## src/rtl/mvm_host_seq.sv

```systemverilog
// mvm_host_seq: drives the mvm core's serial load/start/done protocol, streaming
// A and x from a source RAM into the core and writing the K results to a result RAM.
module mvm_host_seq #(
   parameter int K       = 8,
   parameter int B       = 8,
   parameter int TIMEOUT = 4096
) (
   input  logic                     clk,
   input  logic                     reset,
   input  logic                     cmd_go,
   input  logic                     cmd_vec_first,
   input  logic                     cmd_abort,
   output logic                     cmd_busy,
   output logic                     cmd_done,
   output logic                     cmd_err,
   output logic [$clog2(K*K+K)-1:0] src_addr,
   input  logic [B-1:0]             src_rdata,
   output logic                     res_we,
   output logic [$clog2(K)-1:0]     res_addr,
   output logic [2*B-1:0]           res_data,
   output logic                     mvm_load_matrix,
   output logic                     mvm_load_vector,
   output logic                     mvm_start,
   output logic [B-1:0]             mvm_data_in,
   input  logic                     mvm_done,
   input  logic [2*B-1:0]           mvm_data_out
);

   localparam int SAW  = $clog2(K*K+K);
   localparam int RAW  = $clog2(K);
   localparam int CMAX = (K*K > TIMEOUT) ? K*K : TIMEOUT;
   localparam int CW   = $clog2(CMAX+1);

   localparam logic [CW-1:0]  LEN_A  = CW'(K*K);
   localparam logic [CW-1:0]  LEN_X  = CW'(K);
   localparam logic [CW-1:0]  T_LAST = CW'(TIMEOUT-1);
   localparam logic [SAW-1:0] BASE_X = SAW'(K*K);

   typedef enum logic [3:0] {
      IDLE, LOAD1, GAP1, LOAD2, GAP2, START, WAIT_DONE, CAPTURE, FINISH
   } state_t;

   state_t        state, next_state;
   logic [CW-1:0] cnt;
   logic          vec_first;
   logic          done_q;

   logic          in_load, load_is_x, done_rise, accept, capture, timeout;
   logic [CW-1:0] load_len;

   assign in_load   = (state == LOAD1) || (state == LOAD2);
   // LOAD1 carries x only when vec_first was latched with the accepted command.
   assign load_is_x = (state == LOAD1) ? vec_first : !vec_first;
   assign load_len  = load_is_x ? LEN_X : LEN_A;
   assign done_rise = mvm_done && !done_q;
   assign accept    = (state == IDLE) && cmd_go && !cmd_abort;
   assign capture   = (state == CAPTURE) && (cnt < LEN_X) && !cmd_abort;
   assign timeout   = (state == WAIT_DONE) && !cmd_abort && !done_rise && (cnt == T_LAST);

   // NOTE: sequential state uses non-blocking assignments so every register
   // samples the pre-edge values, independent of process ordering.
   always_ff @(posedge clk or negedge reset) begin
      if (!reset) state <= IDLE;
      else        state <= next_state;
   end

   always_comb begin
      // NOTE: default first, so no path through the case leaves next_state
      // unassigned and infers a latch.
      next_state = state;
      if (cmd_abort) begin
         next_state = IDLE;
      end else begin
         case (state)
            IDLE:      if (cmd_go) next_state = LOAD1;
            LOAD1:     if (cnt == load_len) next_state = GAP1;
            GAP1:      next_state = LOAD2;
            LOAD2:     if (cnt == load_len) next_state = GAP2;
            GAP2:      next_state = START;
            START:     next_state = WAIT_DONE;
            WAIT_DONE: if (done_rise) next_state = CAPTURE;
                       else if (cnt == T_LAST) next_state = IDLE;
            CAPTURE:   if (cnt == LEN_X) next_state = FINISH;
            FINISH:    next_state = IDLE;
            default:   next_state = IDLE;
         endcase
      end
   end

   always_comb begin
      cmd_busy        = (state != IDLE);
      cmd_done        = (state == FINISH);
      mvm_start       = (state == START);
      mvm_load_matrix = in_load && (cnt == '0) && !load_is_x;
      mvm_load_vector = in_load && (cnt == '0) && load_is_x;
      mvm_data_in     = '0;
      src_addr        = '0;
      if (in_load && (cnt != '0)) mvm_data_in = src_rdata;
      // Address for word n goes out one cycle ahead of the word itself.
      if (in_load && (cnt < load_len)) src_addr = (load_is_x ? BASE_X : '0) + SAW'(cnt);
   end

   // cnt restarts on every state change and measures time spent in the state.
   always_ff @(posedge clk or negedge reset) begin
      if (!reset) begin
         cnt       <= '0;
         vec_first <= 1'b0;
         done_q    <= 1'b0;
         cmd_err   <= 1'b0;
         res_we    <= 1'b0;
         res_addr  <= '0;
         res_data  <= '0;
      end else begin
         done_q <= mvm_done;
         if ((next_state != state) || (state == IDLE)) cnt <= '0;
         else                                          cnt <= cnt + CW'(1);
         if (accept)       vec_first <= cmd_vec_first;
         if (accept)       cmd_err   <= 1'b0;
         else if (timeout) cmd_err   <= 1'b1;
         res_we <= capture;
         if (capture) begin
            res_addr <= RAW'(cnt);
            res_data <= mvm_data_out;
         end
      end
   end

endmodule

```

## config.mk

```make
export PLATFORM = asap7
export DESIGN_NAME = mvm_host_seq
export DESIGN_NICKNAME = d
export VERILOG_FILES = /design/src/rtl/mvm_host_seq.sv
export SDC_FILE = /design/constraint.sdc
export NUM_CORES = 1
export LEC_CHECK = 0
export BUFFER_PORTS_ARGS = -buffer_cell BUFx2_ASAP7_75t_R
export CORE_AREA = 1 1 10.5 10.7
export CORNER = WC
export DETAILED_ROUTE_END_ITERATION = 12
export DIE_AREA = 0 0 11.5 11.7
export GPL_ROUTABILITY_DRIVEN = 1
export GPL_TIMING_DRIVEN = 0
export PLACE_DENSITY = 0.7
export SYNTH_ARGS = -nofsm -noshare
export SYNTH_HDL_FRONTEND = slang
export SYNTH_SLANG_ARGS = --single-unit
```

## constraint.sdc

```tcl
# times in ps, capacitances in fF
create_clock -name clk -period 520 [get_ports clk]
set_input_delay 104 -clock clk [delete_from_list [all_inputs] [get_ports clk]]
set_output_delay 104 -clock clk [all_outputs]
set_load 1 [all_outputs]
```

==> flow_summary.toml <==
[logic_synthesis]
ys_seq_area_share_pct = 44.33
synthCells = 255
yosys-top-cells-count = "INVx1, DFFASRHQNx1, AND3x1, AO21x1, NOR2x1"
synth_most_common_cell = "INVx1"
avgSynthCellArea_sq_um = 0.1341
synthSimpleGateAreaFrac_pct = 28.05
ys_ff_latch = 40
syn_area_sq_um = 34.21
synth_compound_area_share_pct = 13.38
synth_comb_area_leader = "simple AND/OR/NAND/NOR gates"
synth_cell_types = 32
synth_fa_ha_area_share_pct = 0
async_reset_ff_share_pct = 100.0
synth_top_cell_by_area = "DFFASRHQNx1"
synth_xor_area_share_pct = 4.731
synth.area.top_cells = "DFFASRHQNx1, AND3x1, AO21x1, INVx1, NOR2x1"
ys_warn_count = 1
synth_ff_type = "DFFASRHQNx1"
synth_top_area_share_pct = 44.33

[sta]
rsz0062_at_grt = "true"
setup-tns-final_ps = -1034
fmax_mhz = 1671
skew_ps = 9.929
period_minus_slack_ps = 598.3
drv_slew = 0
relSlewSlack_pct = 16.45
worst_pin_slew_ps = 267.4
final-setup-viol-count = 25
period_share_pct = 115.1
finalWorstSetupSlack_ps = -78.33
hold_viol = 0

[place]
dp_hpwl_um = 561.1
port_buffers = 69
gp_congestion = 0.5353
postPlaceCellArea_sq_um = 42.98

[layout]
multi_input_area_sq_um = 16.10
num_antenna_cells = 0
fin_area_sq_um = 47.21
layout.nets = 434
area_growth_pct = 38.02
final_layout_size_suffix_gt1_share_pct = 42.72
fillers = 489
regArea_sq_um = 15.16

[floorplanning]
die_w_um = 11.50
io_pins = 71
rows = 35
dieArea_sq_um = 134.6
core_sq_um = 89.30
start_util_pct = 38.30
die_height_um = 11.70

[critical_path]
critPathMaxFanout = 7
end_kind = "output port"
worstSetupStartpointType = "flip-flop"
worstPathArrival_ps = 494
required_ps = 416
crit_type = "reg2out"

[route]
drc = 0
via_per_inst = 6.004
dr.pass1.iters = 2
wirelength_um = 756
wl_m4_um = 76
routed-via-count = 2852
m3WireLength_um = 374
ant_nets = 0
wl_per_cell_um = 1.592
drtIter0Drc = 33
wl_m2_um = 279

[cts]
root_buffer = "BUFx2"
clk_pin_slew_ps = 60
cts_tree = "built"
cts_buffers = 5
ctsHoldBuffers = 0
clk_path_buf_depth = 2
cts.sinks = 40
cts_max_level = 2
insertion_delay_ps = 82

[global_route]
grt_usage_pct = 6.880
gr-total-overflow = 0
grt_max_degree = 41
grt_pass1_wl_um = 1229
grt_pass1_vias = 2622

[run_status]
outcome = "finished, violations left"
violations = "negative setup slack"

[power]
p_leak_nw = 583.7
max-vdd-ir-drop_uv = 884.2
p_per_area_nw_per_um2 = 2753

[hold_path]
hold_class = "in2reg"

[job]
cap_violations = 0
==> placed cells by master, fill, tap and decap left out, types with 2 or more instances in the layout <==
| master | netlist | layout |
|---|---|---|
| BUFx3 | 0 | 26 |
| BUFx2 | 11 | 89 |
| NOR2x1 | 17 | 17 |
| OR3x1 | 7 | 7 |
| OR5x1 | 4 | 4 |
| DFFASRHQNx1 | 40 | 40 |
| XNOR2x2 | 6 | 6 |
| AOI21x1 | 4 | 4 |
| TIEHIx1 | 1 | 40 |
| OR2x2 | 2 | 2 |
| AND3x2 | 7 | 8 |
| OAI21x1 | 4 | 4 |
| AO21x1 | 24 | 24 |
| BUFx6f | 3 | 5 |
| INVx1 | 45 | 42 |
| XOR2x2 | 3 | 3 |
| NAND2x1 | 15 | 15 |
| OA21x2 | 9 | 9 |
| AND2x2 | 3 | 3 |
| AND4x2 | 3 | 7 |
| AND3x1 | 24 | 21 |
| AND4x1 | 9 | 5 |
| INVx3 | 0 | 2 |
| AND3x4 | 1 | 3 |
| OR4x1 | 4 | 4 |
| BUFx4f | 0 | 2 |
==> worst max-delay path: stages (launching register included) <==
cell         delay (ps)
DFFASRHQNx1          97
BUFx3                37
INVx3                11
AND4x2               55
XNOR2x2              45
AO21x1               28
AND4x2               68
AND3x1               45
BUFx3                27
==> timing repair <==
item	4_1_cts	5_1_grt
pin swaps	21	6
setup endpoints to repair	30	39
endpoints found under the hold margin	0	0
gates cloned	1	1
setup buffers	25	7
resized for setup	36	13
==> registers in the layout, indices dropped and copies added, names as in the netlist <==
register and count:
cmd_err 1, cnt 13, done_q 1, res_addr 3
res_data 16, res_we 1, state 4, vec_first 1
==> power by group <==
group	internal, mW	total, mW	switching [mW]	leakage, nW
logic	0.0183	0.0346	0.0158	477
registers	0.0537	0.0559	0.00207	94.9
clock network	0.0156	0.0395	0.0240	11.4
==> worst paths after layout <==
kind / start / endpoint / slack [ps] / cells past startpoint
hold / removal: mvm_done / done_q / 13 / 1
hold reg to reg: cmd_err / cmd_err / 84 / 1
max in group asynchronous: reset / cnt[2] / 392 / 1
setup / recovery: state[0] / src_addr[4] / -78 / 8
min in group asynchronous: reset / res_data[1] / 66 / 1
setup reg to reg: cnt[3] / cnt[2] / -43 / 10
==> through the flow <==
stage                     power, mW  utilization [%]  hold WS [ps]  std cells  setup WS (ps)
after floorplan             0.07516                -         75.75        294         -48.31
after global routing         0.1350            52.87         6.306        475         -95.56
after global placement      0.08446            48.13         85.44        433         -84.11
final                        0.1300            52.87         13.01        475         -78.33
after CTS                    0.1268            51.80         11.62        467         -78.29
after detailed placement    0.08476            48.13         85.99        433         -87.99
==> cells by family (layout without fill, tap and decap cells) <==
kind of cell,count (synthesis),after routing
simple gates,100,100
compound gates,45,45
flops,40,40
other cells,1,40
xor+xnor,10,10
buf+inv,59,170
==> layout make-up <==
cell class / count / share of cell area, %
clock inverter: 2 / 0.3397
timing repair buffer: 103 / 16.77
tap: 70 / 4.324
tie: 40 / 3.706
buffer: 14 / 3.057
clock buffer: 6 / 1.204
inverter: 45 / 4.385
multi-input combinational: 155 / 34.10
sequential: 40 / 32.12
==> layer usage <==
layer / vias to the layer above / share of wire [%] / GRT usage (%)
M1: 1097 / - / -
M5: 0 / 3.4 / 2.013
M4: 27 / 10 / 1.881
M2: 1560 / 37 / 15.39
M3: 168 / 49 / 14.28
M6: 0 / 0 / 0
M7: - / 0 / 0
Power figures use the tool's default switching activity.
